==> src/rtl/sensor_enable_driver_if.sv <==
// Sensor-select bus between the measurement controller, the enable driver and
// the sensor array. The driver uses the slave modport.
interface sensor_enable_driver_if;
    logic        start;
    logic [4:0]  endS;
    logic        ack;
    logic [31:0] enable;
    logic        busy;
    logic        done;
    logic        timeout;
    logic [4:0]  addr_q;

    modport master (output start, endS, ack,
                    input  enable, busy, done, timeout, addr_q);
    modport slave  (input  start, endS, ack,
                    output enable, busy, done, timeout, addr_q);
endinterface

==> src/rtl/sensor_enable_driver.sv <==
// One-hot sensor enable driver: latch address, hold enable until ack or timeout.
// Optional retry-after-timeout support is compiled in with SENSOR_RETRY_EN.
module sensor_enable_driver #(
    parameter int TIMEOUT_CYCLES = 1024,
    parameter int CNT_W          = 16,
    parameter int RETRIES        = 2
) (
    input  logic                  clk,
    input  logic                  rst,
    sensor_enable_driver_if.slave bus
);
    typedef enum logic [1:0] {IDLE, DRIVE, FINISH, RELEASE} state_t;

    localparam logic [CNT_W-1:0] CNT_LAST = CNT_W'(TIMEOUT_CYCLES - 1);

    state_t      state_q, state_d;
    logic [31:0] enable_q, enable_d;
    logic        busy_q, busy_d;
    logic        done_q, done_d;
    logic        timeout_q, timeout_d;
    logic [4:0]  addr_q, addr_d;
    logic [CNT_W-1:0] cnt_q, cnt_d;
    logic        last_cnt;

    assign last_cnt = (cnt_q == CNT_LAST);

`ifdef SENSOR_RETRY_EN
    localparam int RTRY_W = (RETRIES < 1) ? 1 : $clog2(RETRIES + 1);
    logic [RTRY_W-1:0] rtry_q, rtry_d;
    logic              rtry_left;
    assign rtry_left = (rtry_q < RTRY_W'(RETRIES));
`endif

    always_ff @(posedge clk or negedge rst) begin
        if (!rst) begin
            state_q   <= IDLE;
            enable_q  <= '0;
            busy_q    <= 1'b0;
            done_q    <= 1'b0;
            timeout_q <= 1'b0;
            addr_q    <= '0;
            cnt_q     <= '0;
`ifdef SENSOR_RETRY_EN
            rtry_q    <= '0;
`endif
        end else begin
            state_q   <= state_d;
            enable_q  <= enable_d;
            busy_q    <= busy_d;
            done_q    <= done_d;
            timeout_q <= timeout_d;
            addr_q    <= addr_d;
            cnt_q     <= cnt_d;
`ifdef SENSOR_RETRY_EN
            rtry_q    <= rtry_d;
`endif
        end
    end

    always_comb begin
        state_d = state_q;
        case (state_q)
            IDLE:    if (bus.start) state_d = DRIVE;
            DRIVE: begin
                if (bus.ack) state_d = FINISH;
                else if (last_cnt) begin
`ifdef SENSOR_RETRY_EN
                    state_d = rtry_left ? RELEASE : FINISH;
`else
                    state_d = FINISH;
`endif
                end
            end
            FINISH:  state_d = IDLE;
            RELEASE: state_d = DRIVE;
            default: state_d = IDLE;
        endcase
    end

    always_comb begin
        enable_d  = enable_q;
        busy_d    = busy_q;
        done_d    = done_q;
        timeout_d = timeout_q;
        addr_d    = addr_q;
        cnt_d     = cnt_q;
`ifdef SENSOR_RETRY_EN
        rtry_d    = rtry_q;
`endif
        case (state_q)
            IDLE: begin
                enable_d = '0;
                busy_d   = 1'b0;
                if (bus.start) begin
                    addr_d    = bus.endS;
                    enable_d  = 32'd1 << bus.endS;
                    busy_d    = 1'b1;
                    cnt_d     = '0;
                    timeout_d = 1'b0;
`ifdef SENSOR_RETRY_EN
                    rtry_d    = '0;
`endif
                end
            end
            DRIVE: begin
                // ack is checked before the count so a coincident ack wins
                if (bus.ack) begin
                    enable_d  = '0;
                    done_d    = 1'b1;
                    timeout_d = 1'b0;
                end else if (last_cnt) begin
                    enable_d = '0;
`ifdef SENSOR_RETRY_EN
                    if (rtry_left) begin
                        rtry_d = rtry_q + 1'b1;
                    end else begin
                        done_d    = 1'b1;
                        timeout_d = 1'b1;
                    end
`else
                    done_d    = 1'b1;
                    timeout_d = 1'b1;
`endif
                end else begin
                    cnt_d = cnt_q + 1'b1;
                end
            end
            FINISH: begin
                done_d = 1'b0;
                busy_d = 1'b0;
            end
            RELEASE: begin
                enable_d = 32'd1 << addr_q;
                cnt_d    = '0;
            end
            default: enable_d = '0;
        endcase
    end

    always_comb begin
        bus.enable  = enable_q;
        bus.busy    = busy_q;
        bus.done    = done_q;
        bus.timeout = timeout_q;
        bus.addr_q  = addr_q;
    end
endmodule

==> src/flat_wrapper.sv <==
// flat-port wrapper written by rule: the top's interface ports become plain ports
module sensor_enable_driver_flat 
#(
    parameter int TIMEOUT_CYCLES = 1024,
    parameter int CNT_W          = 16,
    parameter int RETRIES        = 2
)
  (clk, rst, bus_start, bus_endS, bus_ack, bus_enable, bus_busy, bus_done, bus_timeout, bus_addr_q);
  sensor_enable_driver_if bus_i ();
  input  logic clk;
  input  logic rst;
  input wire logic [$bits(bus_i.start)-1:0] bus_start;
  input wire logic [$bits(bus_i.endS)-1:0] bus_endS;
  input wire logic [$bits(bus_i.ack)-1:0] bus_ack;
  output wire logic [$bits(bus_i.enable)-1:0] bus_enable;
  output wire logic [$bits(bus_i.busy)-1:0] bus_busy;
  output wire logic [$bits(bus_i.done)-1:0] bus_done;
  output wire logic [$bits(bus_i.timeout)-1:0] bus_timeout;
  output wire logic [$bits(bus_i.addr_q)-1:0] bus_addr_q;
  assign bus_i.start = bus_start;
  assign bus_i.endS = bus_endS;
  assign bus_i.ack = bus_ack;
  assign bus_enable = bus_i.enable;
  assign bus_busy = bus_i.busy;
  assign bus_done = bus_i.done;
  assign bus_timeout = bus_i.timeout;
  assign bus_addr_q = bus_i.addr_q;
  sensor_enable_driver #(.TIMEOUT_CYCLES(TIMEOUT_CYCLES), .CNT_W(CNT_W), .RETRIES(RETRIES)) u_core (.clk(clk), .rst(rst), .bus(bus_i));
endmodule
==> config.mk <==
export PLATFORM = asap7
export DESIGN_NAME = sensor_enable_driver_flat
export DESIGN_NICKNAME = d
export VERILOG_FILES = /design/src/rtl/sensor_enable_driver_if.sv /design/src/rtl/sensor_enable_driver.sv /design/src/flat_wrapper.sv
export SDC_FILE = /design/constraint.sdc
export NUM_CORES = 1
export LEC_CHECK = 0
export ABC_AREA = 1
export BUFFER_PORTS_ARGS = -buffer_cell BUFx2_ASAP7_75t_R
export CAP_MARGIN = 20
export CORE_MARGIN = 1.5
export CORE_UTILIZATION = 25
export CORNER = BC
export DETAILED_ROUTE_END_ITERATION = 12
export GPL_TIMING_DRIVEN = 0
export PLACE_DENSITY = 0.42
export SLEW_MARGIN = 15
export SYNTH_ARGS = -nofsm -noshare
export SYNTH_HDL_FRONTEND = slang
export SYNTH_SLANG_ARGS = --single-unit
==> constraint.sdc <==
# times in ps, capacitances in fF
create_clock -name clk -period 216 [get_ports clk]
set_input_delay 0 -clock clk [delete_from_list [all_inputs] [get_ports clk]]
set_output_delay 0 -clock clk [all_outputs]
set_load 5 [all_outputs]
After elaboration in Yosys (flattened, before gate mapping) --
Cells that the tools add are included.
Word-level totals: flip-flop bits (word level) 58, input bits 9, output and inout port bits 40
Cells by class: add/sub/neg operators 1, equal/unequal tests 8, shifts and indexed selects 2, mux-type cells 20, reduce and logical (&&, ||, !) cells 11
Operators by type and width (count):
- 32-bit two-way mux | 3
- 32-bit one-hot mux with 3 select lines | 1
- 1-bit by 5-bit << shifter with 32-bit output, first input constant | 2
- 16-bit two-way mux | 3
- 16-bit one-hot mux with 3 select lines | 1
- 16-bit by 1-bit adder with 16-bit output, second input constant | 1
- 16-bit by 10-bit == test with 1-bit output, second input constant | 1
- 2-bit one-hot mux with 4 select lines | 1
- 2-bit AND reduction | 4
- 2-bit two-way mux | 3
- 2-bit != test, second input constant | 3
- 1-bit one-hot mux with 2 select lines | 3
- 2-bit nonzero test | 3
- 1-bit two-way mux | 5
- 2-bit == test, second input constant | 2
- 4-bit AND reduction | 1
- 3-bit by 2-bit != test with 1-bit output, second input constant | 1
- 3-bit AND reduction | 1
- 3-bit nonzero test | 1
- 2-bit by 1-bit == test with 1-bit output, second input constant | 1
- 2-bit zero test | 1

Longest topological paths before layout --
Gate-level depths: netlist of the first run.
depth after elaboration 4, depth in mapped cells 10, depth with buffers taken out 8

Worst setup path before layout of the first run --
Ideal clock, no wire load.
kind register -> register, from register u_core.cnt_q[0], to register u_core.cnt_q[10], library setup time 15.1 ps, arrival time 200.4 ps, required time 200.9 ps, setup slack 0.5 ps, cell stages (with the launch flop) 9, clock period less this slack 215.5 ps, cell sequence DFFASRHQNx1 NOR2x2 NAND2x2 NOR2x2 AOI21x1 NOR2x1 BUFx3 BUFx6f OAI21x1
On the way: longest elaborated chain between the ends 4, elaborated cells between the ends (all ways) 7, classes of those cells add/sub (1); eq/ne (2); mux (3); reduce/logical (1)
Ends and longest elaborated chain:
- start: declaration | RTL line sensor_enable_driver.sv:22 | logic [CNT_W-1:0] cnt_q, cnt_d;
- start signal: assignment | RTL line sensor_enable_driver.sv:53 | cnt_q <= cnt_d;
- 16-bit by 1-bit adder with 16-bit output | RTL line sensor_enable_driver.sv:125 | cnt_d = cnt_q + 1'b1;
- 16-bit two-way mux | RTL line sensor_enable_driver.sv:111 | end else if (last_cnt) begin
- 16-bit two-way mux | RTL line sensor_enable_driver.sv:107 | if (bus.ack) begin
- 16-bit one-hot mux with 3 select lines | RTL line sensor_enable_driver.sv:90 | case (state_q)
Parallel ways exist; a longest one is shown, timed or not. The select of a mux whose other input is x is not followed. A chain may end at the register's enable or synchronous reset.

Final worst setup path of the first run --
from register u_core.cnt_q[9], to register u_core.cnt_q[7]
On the way: longest elaborated chain between the ends 3
Ends and longest elaborated chain:
- 16-bit by 10-bit == test with 1-bit output | RTL line sensor_enable_driver.sv:25 | assign last_cnt = (cnt_q == CNT_LAST);
- 2-bit != test (no source line)
- 4-bit AND reduction (no source line)
Every way passes these cells.

==> flow_summary.ini, run 1 <==
[placement]
detailed_place.area_um2 = 64.5
gp_congestion = 0.537
port_buffers = 44
place_worst_setup_slack_ps = -27.4
hpwl_um = 957

[grt]
vias_in_the_first_global_route = 3870
grt_start_max_net_pins = 59
gr-total-overflow = 0
grt_util_all_layers_pct = 5.05
grt_pass1_wl_um = 2070

[timing]
hold_slack_ps = 1.91
max_freq_mhz = 4820
final_hold_violations = 0
relative_slew_slack_pct = 35.0
rsz0062_at_grt = no
smallest_setup_slack_after_layout_ps = 8.35
max_slew.worst_pin.slew_ps = 208
period_share_pct = 96.1
final.setup_skew_ps = 3.98
slew_viols_final = 0
setup_viol = 0
period_needed_ps = 208

[cells_and_area]
final_design_instance_area_without_fill_um2 = 69.8
synthToLayoutAreaGrowth_pct = 25.6
fillCellCount = 1109
ratio_of_cells_with_drive_above_1_in_the_final_layout_pct = 25.3
finalCoreUtilization_pct = 32.2
antenna_cells_inserted = 0
count_of_nets_after_finishing = 577

[logic_synthesis]
synth-warning-count = 1
post_synthesis_adder_cell_area_fraction_pct = 0
synth_xor_area_share_pct = 0
post_synth_and_or_nand_nor_area_fraction_pct = 23.2
synthFlopType = DFFASRHQNx1_ASAP7_75t_R
combinational_family_with_the_most_area_after_synthesis = compound AO/OA/AOI/OAI gates
synth_cell_types = 26
synth_sequential_area_ratio_pct = 39.5
synthTopCellsByArea = DFFASRHQNx1_ASAP7_75t_R, OAI21x1_ASAP7_75t_R, NAND2x1_ASAP7_75t_R, INVx1_ASAP7_75t_R, NOR2x1_ASAP7_75t_R
synth.ff_latch_count = 58
netlist_top_cells_count = INVx1_ASAP7_75t_R, OAI21x1_ASAP7_75t_R, DFFASRHQNx1_ASAP7_75t_R
yosysTopAreaCellShare_pct = 39.5
postSynthCellCount = 417
ys_async_sr_fraction_pct = 100
post_synth.cell_area_avg_um2 = 0.133
yosys.area.top_type = DFFASRHQNx1_ASAP7_75t_R
synth_compound_gate_area_share_pct = 27.2
netlist_area_pre_place_um2 = 55.6

[routing]
wl_m4_um = 76
ant_nets = 0
first_iter_violations = 54
drc = 0
wirelength_m2_um = 523
postRouteWirelength_um = 1310
drt_first_pass_iters = 2
average_vias_per_placed_instance = 6.18
routed_wire_length_per_instance_um = 1.92
dr_top_layer = M5
m3WireLength_um = 662
routed-via-count = 4206

[worst_hold_path]
min_delay_worst_endpoint = u_core.bus.addr_q[2]
timing.hold.worst_path_depth = 4
worst_hold_startpoint = bus_endS[2]
worst_hold_path_type = in -> reg

[die]
placement_rows = 54
design.core.area_um2 = 217
boundaryPins = 49
starting_density_pct = 25.7
fp.dieW_um = 17.9
fp.dieH_um = 17.9
fp.dieArea_um2 = 321

[setup_path]
cp-startpoint = u_core.cnt_q[9]
setup.worst_path.end_class = register
worst_path_cell_trace = NOR2x1 > NAND3x1 > NOR2x1 > AOI21x1 > NOR2x1 > BUFx6f > BUFx6f > OAI21x1
worst_r2r_endpoint = u_core.cnt_q[7]
critical_path.max_stage_delay_ps = 53
critPathMaxFanout = 10
worst-endpoint-arrival_ps = 241
crit_slowest_cell = DFFASRHQNx1_ASAP7_75t_R
r2r.worst_path.cells = 8
reg2reg_slack_ps = 8
cp-start-kind = register
origin_of_the_critical_flop_to_flop_path = u_core.cnt_q[9]
critPathMostFrequentCell = NOR2x1_ASAP7_75t_R
required_ps = 250
worstSetupPathType = reg -> reg

[run_status]
result_of_the_run = complete, no violations

[clock_network]
clock_tree.root_cell = BUFx4_ASAP7_75t_R
cts_inserted_buffers = 9
clock_edge_transition_at_the_registers_on_the_reported_setup_and_hold_paths_ps = 18
ctsLongestPathBuffers = 2
clkLatencyLatePin_ps = 48
cts.htree.levels = 3
cts.sink_count = 58
tritoncts = built

[power_and_ir_drop]
design_power_total_mw = 1.71
power_density_mw_per_mm2 = 24500
vdd.ir_drop.worst_mv = 5.98
static-leakage-power_nw = 35.6

[job]
count_of_maximum_capacitance_violations = 0
## what timing repair did
| item | in CTS | in global routing |
|---|---|---|
| setup buffers | 11 | 14 |
| hold endpoints to repair | 49 | 0 |
| gates resized for setup | 8 | 3 |
| setup endpoints to repair | 48 | 38 |
| hold buffers | 15 | 0 |
| pin swaps | 5 | 5 |
## flip-flops by register name (all words and copies together) (netlist names)
name / count
u_core.bus.enable: 32
u_core.cnt_q: 16
u_core.bus.addr_q: 5
u_core.state_q: 2
u_core.bus.busy: 1
u_core.bus.done: 1
u_core.bus.timeout: 1
## cell families after synthesis
group,after synthesis
other,1
DFF,58
buffers and inverters,99
and+or+nand+nor,134
AOI/OAI and AO/OA,125
## per-stage QoR
stage / instances / TNS [ps]
6_report: 681 / 0
5_1_grt: 681 / 0
4_1_cts: 668 / -7.60
3_5_place_dp: 626 / -903
3_3_place_gp: 626 / -1002
2_1_floorplan: 474 / 0
## cell usage in the layout, fill, tap and decap left out
| cell type | n |
|---|---|
| BUFx2_ASAP7_75t_R | 74 |
| OAI21x1_ASAP7_75t_R | 72 |
| INVx1_ASAP7_75t_R | 69 |
| DFFASRHQNx1_ASAP7_75t_R | 58 |
| TIEHIx1_ASAP7_75t_R | 58 |
| NAND2x1_ASAP7_75t_R | 49 |
| NOR2x1_ASAP7_75t_R | 27 |
| BUFx3_ASAP7_75t_R | 26 |
| OR4x1_ASAP7_75t_R | 17 |
| AND4x1_ASAP7_75t_R | 17 |
| AOI22x1_ASAP7_75t_R | 16 |
| OAI22x1_ASAP7_75t_R | 15 |
| AO21x1_ASAP7_75t_R | 14 |
| AND2x2_ASAP7_75t_R | 9 |
| BUFx4_ASAP7_75t_R | 9 |
| AOI21x1_ASAP7_75t_R | 6 |
| NAND3x1_ASAP7_75t_R | 5 |
| INVx2_ASAP7_75t_R | 5 |
| NOR2x2_ASAP7_75t_R | 3 |
| BUFx6f_ASAP7_75t_R | 3 |
| AND3x1_ASAP7_75t_R | 3 |
| INVx3_ASAP7_75t_R | 3 |
| BUFx12f_ASAP7_75t_R | 2 |
| BUFx4f_ASAP7_75t_R | 2 |
| OA22x2_ASAP7_75t_R | 2 |
| NOR3x1_ASAP7_75t_R | 2 |
| INVx4_ASAP7_75t_R | 2 |
| BUFx12_ASAP7_75t_R | 2 |
| NAND2x2_ASAP7_75t_R | 1 |
| OR2x2_ASAP7_75t_R | 1 |
| INVx5_ASAP7_75t_R | 1 |
## how the worst max path moves through the flow
stage                                        to  slack (ps)  cells past startpoint
after floorplan                u_core.cnt_q[10]         0.5                      8
after global placement    u_core.bus.enable[26]         -30                      8
after detailed placement  u_core.bus.enable[26]         -27                      8
after CTS                 u_core.bus.enable[19]          -2                      9
after global routing      u_core.bus.enable[24]           1                      9
final                           u_core.cnt_q[7]           8                      8
## worst max-delay path: cells and delay by family (launching register included)
family / cells / cell delay, ps
DFF: 1 / 53
buffers and inverters: 2 / 42
and+or+nand+nor: 4 / 64
AOI/OAI and AO/OA: 2 / 29
## layout make-up
class                   instances  area [um2]  area share (%)
plain buffers                  23        2.38            3.40
multi-input cells             259        28.1            40.2
repair buffers                 84        6.49            9.29
clock buffers                  11        1.39            1.98
well taps                     108        3.15            4.51
inverters                      75        3.38            4.84
clock inverters                 5       0.423           0.606
tie cells                      58        2.54            3.63
flip-flops and latches         58        22.0            31.5
## metal layers
metal	vias up	track usage [%]
M3	173	10.2
M5	0	1.95
M7	-	0
M6	0	0
M1	1634	-
M2	2356	11.1
M4	43	1.36
## report_power, final
part / internal (mW) / total [mW] / switching (mW)
Combinational: 0.324 / 0.986 / 0.662
Clock: 0.175 / 0.351 / 0.175
Sequential: 0.342 / 0.372 / 0.0304
Power figures use the tool's default switching activity.
==> run 2: changes to the inputs <==
--- a/config.mk
+++ b/config.mk
@@ -13,7 +13,7 @@
 export CORNER = BC
 export DETAILED_ROUTE_END_ITERATION = 12
 export GPL_TIMING_DRIVEN = 0
-export PLACE_DENSITY = 0.42
+export PLACE_DENSITY = 0.43
 export SLEW_MARGIN = 15
 export SYNTH_ARGS = -nofsm -noshare
 export SYNTH_HDL_FRONTEND = slang
==> flow_summary.ini, run 2 (synthesis gave the netlist of run 1 again) <==
[cells_and_area]
multiInputGateArea_um2 = 28.1
ratio_of_cells_with_drive_above_1_in_the_final_layout_pct = 24.1
sequential_cell_area_um2 = 22.0
synthToLayoutAreaGrowth_pct = 24.5
antenna_cells_inserted = 0
largest_register_ff_count = 32
stdcell_count = 672
most-common-layout-cells = BUFx2_ASAP7_75t_R, OAI21x1_ASAP7_75t_R, INVx1_ASAP7_75t_R, DFFASRHQNx1_ASAP7_75t_R, TIEHIx1_ASAP7_75t_R
count_of_nets_after_finishing = 568
finalCoreUtilization_pct = 32.0
mostFrequentLayoutCell = BUFx2_ASAP7_75t_R
fillCellCount = 1099

[placement]
gp_congestion = 0.537
numPlacedInstances = 626
hpwl_um = 941
port_buffers = 44

[clock_network]
cts_inserted_buffers = 9
clkLatencyLatePin_ps = 47
tritoncts = built
cts.sink_count = 58
ctsLongestPathBuffers = 2
clock_edge_transition_at_the_registers_on_the_reported_setup_and_hold_paths_ps = 16
cts.htree.levels = 3
clock_tree.root_cell = BUFx4_ASAP7_75t_R

[setup_path]
critPathMaxFanout = 10
worst-endpoint-arrival_ps = 244
required_ps = 251
cp-start-kind = register
worstSetupPathType = reg -> reg
setup.worst_path.end_class = register

[routing]
drc = 0
routed-via-count = 4085
average_vias_per_placed_instance = 6.08
drt_first_pass_iters = 3
routed_wire_length_per_instance_um = 1.92
postRouteWirelength_um = 1290
first_iter_violations = 82
ant_nets = 0

[die]
fp.dieW_um = 17.9
starting_density_pct = 25.7
placement_rows = 54
fp.dieH_um = 17.9
design.core.area_um2 = 217
fp.dieArea_um2 = 321
boundaryPins = 49

[timing]
max_freq_mhz = 4780
totalNegativeSetupSlack_ps = 0
setup_viol = 0
period_share_pct = 96.9
slew_viols_final = 0
period_needed_ps = 209
relative_slew_slack_pct = 37.6
rsz0062_at_grt = no
final.setup_skew_ps = 2.79
final_hold_violations = 0
max_slew.worst_pin.slew_ps = 200
hold_slack_ps = 3.96

[worst_hold_path]
worst_hold_path_type = in -> reg

[power_and_ir_drop]
design_power_total_mw = 1.72
power_density_mw_per_mm2 = 24900
static-leakage-power_nw = 34.7
vdd.ir_drop.worst_mv = 4.81

[grt]
grt_start_max_net_pins = 59
grt_pass1_wl_um = 2090
grt_util_all_layers_pct = 5.09
gr-usage-m4_pct = 1.15
grt.busiest_layer = M2
vias_in_the_first_global_route = 4008
gr-total-overflow = 0
use_m3_pct = 10.4
gr-usage-m2_pct = 11.2

[job]
count_of_maximum_capacitance_violations = 0

[run_status]
result_of_the_run = complete, no violations
## run 2: cell count changes in the layout (fill, tap and decap cells not counted)
cell,before,now
BUFx12f_ASAP7_75t_R,2,1
INVx4_ASAP7_75t_R,2,0
BUFx12_ASAP7_75t_R,2,4
BUFx2_ASAP7_75t_R,74,73
INVx5_ASAP7_75t_R,1,0
BUFx3_ASAP7_75t_R,26,19
BUFx6f_ASAP7_75t_R,3,2
BUFx4f_ASAP7_75t_R,2,3
BUFx8_ASAP7_75t_R,0,1
## run 2: worst paths after layout
path | from | endpoint | slack (ps) | depth (start not counted)
max in group asynchronous | rst | u_core.bus.enable[23] | 174 | 2
hold reg to reg | u_core.bus.enable[19] | u_core.bus.enable[19] | 38 | 1
hold / removal | bus_endS[0] | u_core.bus.addr_q[0] | 4 | 4
setup / recovery | u_core.cnt_q[11] | u_core.cnt_q[10] | 7 | 9
min in group asynchronous | rst | u_core.bus.enable[6] | 6 | 2
setup reg to reg | u_core.cnt_q[11] | u_core.cnt_q[10] | 7 | 9
## run 2: critical path, cell delays in order, from the launching register on
cell	delay [ps]
DFFASRHQNx1_ASAP7_75t_R	41
BUFx3_ASAP7_75t_R	20
AND2x2_ASAP7_75t_R	17
NAND2x1_ASAP7_75t_R	8
NOR2x1_ASAP7_75t_R	10
AOI21x1_ASAP7_75t_R	19
NOR2x1_ASAP7_75t_R	17
BUFx4f_ASAP7_75t_R	23
BUFx6f_ASAP7_75t_R	21
OAI21x1_ASAP7_75t_R	12
## run 2: final cells by class
cell class              count  area share, %
clock buffers              14           2.93
clock inverters             2          0.211
repair buffers             74           8.13
plain buffers              24           3.27
inverters                  75           4.89
well taps                 108           4.55
flip-flops and latches     58           31.8
multi-input cells         259           40.6
tie cells                  58           3.67
## run 2: report_power, final
group / switching [mW] / internal (mW)
Sequential: 0.0298 / 0.342
Clock: 0.163 / 0.248
Combinational: 0.652 / 0.289
Total: 0.845 / 0.879
## run 2: per-layer routing
metal | up-vias | routed length [um]
M3 | 129 | 653
M5 | 0 | 43
M1 | 1616 | -
M4 | 38 | 58
M2 | 2302 | 537
M6 | 0 | 0
M7 | - | 0
## run 2: repair_timing
item / in CTS / in global routing
gates resized for setup: 5 / 2
setup endpoints to repair: 48 / 36
setup buffers: 14 / 2
hold buffers: 14 / 0
pin swaps: 7 / 4
hold endpoints to repair: 50 / 0
## run 2: through the flow
stage                     setup slack, ps  cell area, um2
final                                6.79            69.2
after detailed placement            -33.9            64.5
after CTS                           0.239            69.0
after global placement              -35.3            64.5
after floorplan                     0.456            58.1
after global routing                0.767            69.2
==> run 3: changes to the inputs <==
--- a/config.mk
+++ b/config.mk
@@ -14,6 +14,7 @@
 export DETAILED_ROUTE_END_ITERATION = 12
 export GPL_TIMING_DRIVEN = 0
 export PLACE_DENSITY = 0.43
+export REMOVE_ABC_BUFFERS = 1
 export SLEW_MARGIN = 15
 export SYNTH_ARGS = -nofsm -noshare
 export SYNTH_HDL_FRONTEND = slang
==> flow_summary.ini, run 3 (synthesis gave the netlist of run 1 again) <==
[power_and_ir_drop]
design_power_total_mw = 1.71
static-leakage-power_nw = 35.8
vdd.ir_drop.worst_mv = 5.63
power_density_mw_per_mm2 = 24500

[cells_and_area]
antenna_cells_inserted = 0
synthToLayoutAreaGrowth_pct = 25.8
largest_register_ff_count = 32
mostFrequentLayoutCell = OAI21x1_ASAP7_75t_R
multiInputGateArea_um2 = 28.7
count_of_nets_after_finishing = 570
sequential_cell_area_um2 = 22.0
final_design_instance_area_without_fill_um2 = 69.9
fillCellCount = 1093
most-common-layout-cells = OAI21x1_ASAP7_75t_R, INVx1_ASAP7_75t_R, BUFx2_ASAP7_75t_R, DFFASRHQNx1_ASAP7_75t_R, TIEHIx1_ASAP7_75t_R
ratio_of_cells_with_drive_above_1_in_the_final_layout_pct = 25.1

[timing]
slew_viols_final = 0
totalNegativeSetupSlack_ps = 0
period_needed_ps = 211
final_hold_violations = 0
max_freq_mhz = 4750
relative_slew_slack_pct = 36.4
period_share_pct = 97.5
rsz0062_at_grt = yes
max_slew.worst_pin.slew_ps = 204
final.setup_skew_ps = 3.42
hold_slack_ps = 6.48
setup_viol = 0

[die]
design.core.area_um2 = 217
starting_density_pct = 25.7
fp.dieArea_um2 = 321
fp.dieH_um = 17.9
boundaryPins = 49
placement_rows = 54
fp.dieW_um = 17.9

[routing]
average_vias_per_placed_instance = 6.28
routed_wire_length_per_instance_um = 2.03
first_iter_violations = 90
routed-via-count = 4231
postRouteWirelength_um = 1370
drt_first_pass_iters = 4
ant_nets = 0
drc = 0

[clock_network]
clkLatencyLatePin_ps = 47
ctsLongestPathBuffers = 2
cts_inserted_buffers = 9
cts.sink_count = 58
tritoncts = built
cts.htree.levels = 3
clock_tree.root_cell = BUFx4_ASAP7_75t_R
clock_edge_transition_at_the_registers_on_the_reported_setup_and_hold_paths_ps = 15

[placement]
port_buffers = 48
detailed_place.area_um2 = 63.1
hpwl_um = 914
gp_congestion = 0.532

[grt]
vias_in_the_first_global_route = 4027
grt_util_all_layers_pct = 5.29
gr-total-overflow = 0
grt_start_max_net_pins = 59
grt_pass1_wl_um = 2150

[setup_path]
worst-endpoint-arrival_ps = 252
required_ps = 258
worstSetupPathType = reg -> reg
setup.worst_path.end_class = register
critPathMaxFanout = 14
cp-start-kind = register

[worst_hold_path]
worst_hold_path_type = in -> async

[job]
count_of_maximum_capacitance_violations = 0

[run_status]
result_of_the_run = complete, no violations
-- run 3: cell types whose count changed in the layout (fill, tap and decap cells not counted), moves of 2 or more --
cell | previous run | this run
BUFx4f_ASAP7_75t_R | 3 | 0
BUFx2_ASAP7_75t_R | 73 | 67
NOR2x1_ASAP7_75t_R | 27 | 24
BUFx6f_ASAP7_75t_R | 2 | 7
BUFx8_ASAP7_75t_R | 1 | 3
NOR2x2_ASAP7_75t_R | 3 | 8
BUFx3_ASAP7_75t_R | 19 | 22
-- run 3: worst paths after layout --
kind	start	slack, ps	end	cells after the start
max in group asynchronous	rst	173	u_core.bus.enable[26]	2
worst max-delay path	u_core.cnt_q[6]	5	u_core.cnt_q[5]	10
worst min register to register	u_core.bus.enable[19]	38	u_core.bus.enable[19]	1
min in group clk	bus_endS[1]	7	u_core.bus.enable[22]	5
worst max register to register	u_core.cnt_q[6]	5	u_core.cnt_q[5]	10
worst min-delay path	rst	6	u_core.cnt_q[3]	2
-- run 3: layout make-up --
cell class                      instances  share of cell area [%]
Clock inverter                          3                   0.334
Inverter                               75                    4.84
Timing Repair Buffer                   98                    11.9
Multi-Input combinational cell        261                    41.0
Sequential cell                        58                    31.4
Tap cell                              108                    4.50
Tie cell                               58                    3.63
Clock buffer                           13                    2.40
-- run 3: per-layer routing --
metal | global-route usage, % | routed length [um] | vias to the layer above
M1 | - | - | 1622
M2 | 12.1 | 561 | 2378
M3 | 10.4 | 672 | 183
M4 | 1.38 | 85 | 48
M5 | 1.98 | 50 | 0
M6 | 0 | 0 | 0
M7 | 0 | 0 | -
-- run 3: repair_timing --
| action | CTS | global route |
|---|---|---|
| endpoints found under the hold margin | 41 | 0 |
| setup buffers | 19 | 9 |
| gates resized for setup | 11 | 1 |
| pin swaps | 8 | 3 |
| cloned | 2 | 0 |
| endpoints found under the setup margin | 51 | 38 |
| hold buffers | 19 | 0 |
-- run 3: critical path, cell delays in order (launching register included) --
cell and delay, ps:
DFFASRHQNx1_ASAP7_75t_R 46, NOR2x1_ASAP7_75t_R 19, NAND2x1_ASAP7_75t_R 18, NOR2x2_ASAP7_75t_R 15
AOI21x1_ASAP7_75t_R 14, BUFx6f_ASAP7_75t_R 16, NOR2x2_ASAP7_75t_R 9, BUFx6f_ASAP7_75t_R 17
BUFx12_ASAP7_75t_R 24, NAND2x1_ASAP7_75t_R 12, OAI21x1_ASAP7_75t_R 9
-- run 3: power breakdown --
group	leakage [nW]	internal, mW	total [mW]	switching, mW
Clock	1.53	0.199	0.364	0.165
Sequential	5.96	0.342	0.414	0.0713
Combinational	28.3	0.305	0.935	0.630
-- run 3: per-stage QoR --
step	setup slack, ps	util, %	instances
global placement	-245	28.9	606
global route	-0.814	32.3	674
detailed placement	-197	29.2	609
finish	5.43	32.3	674
floorplan	-182	-	450
CTS	0.124	31.9	665
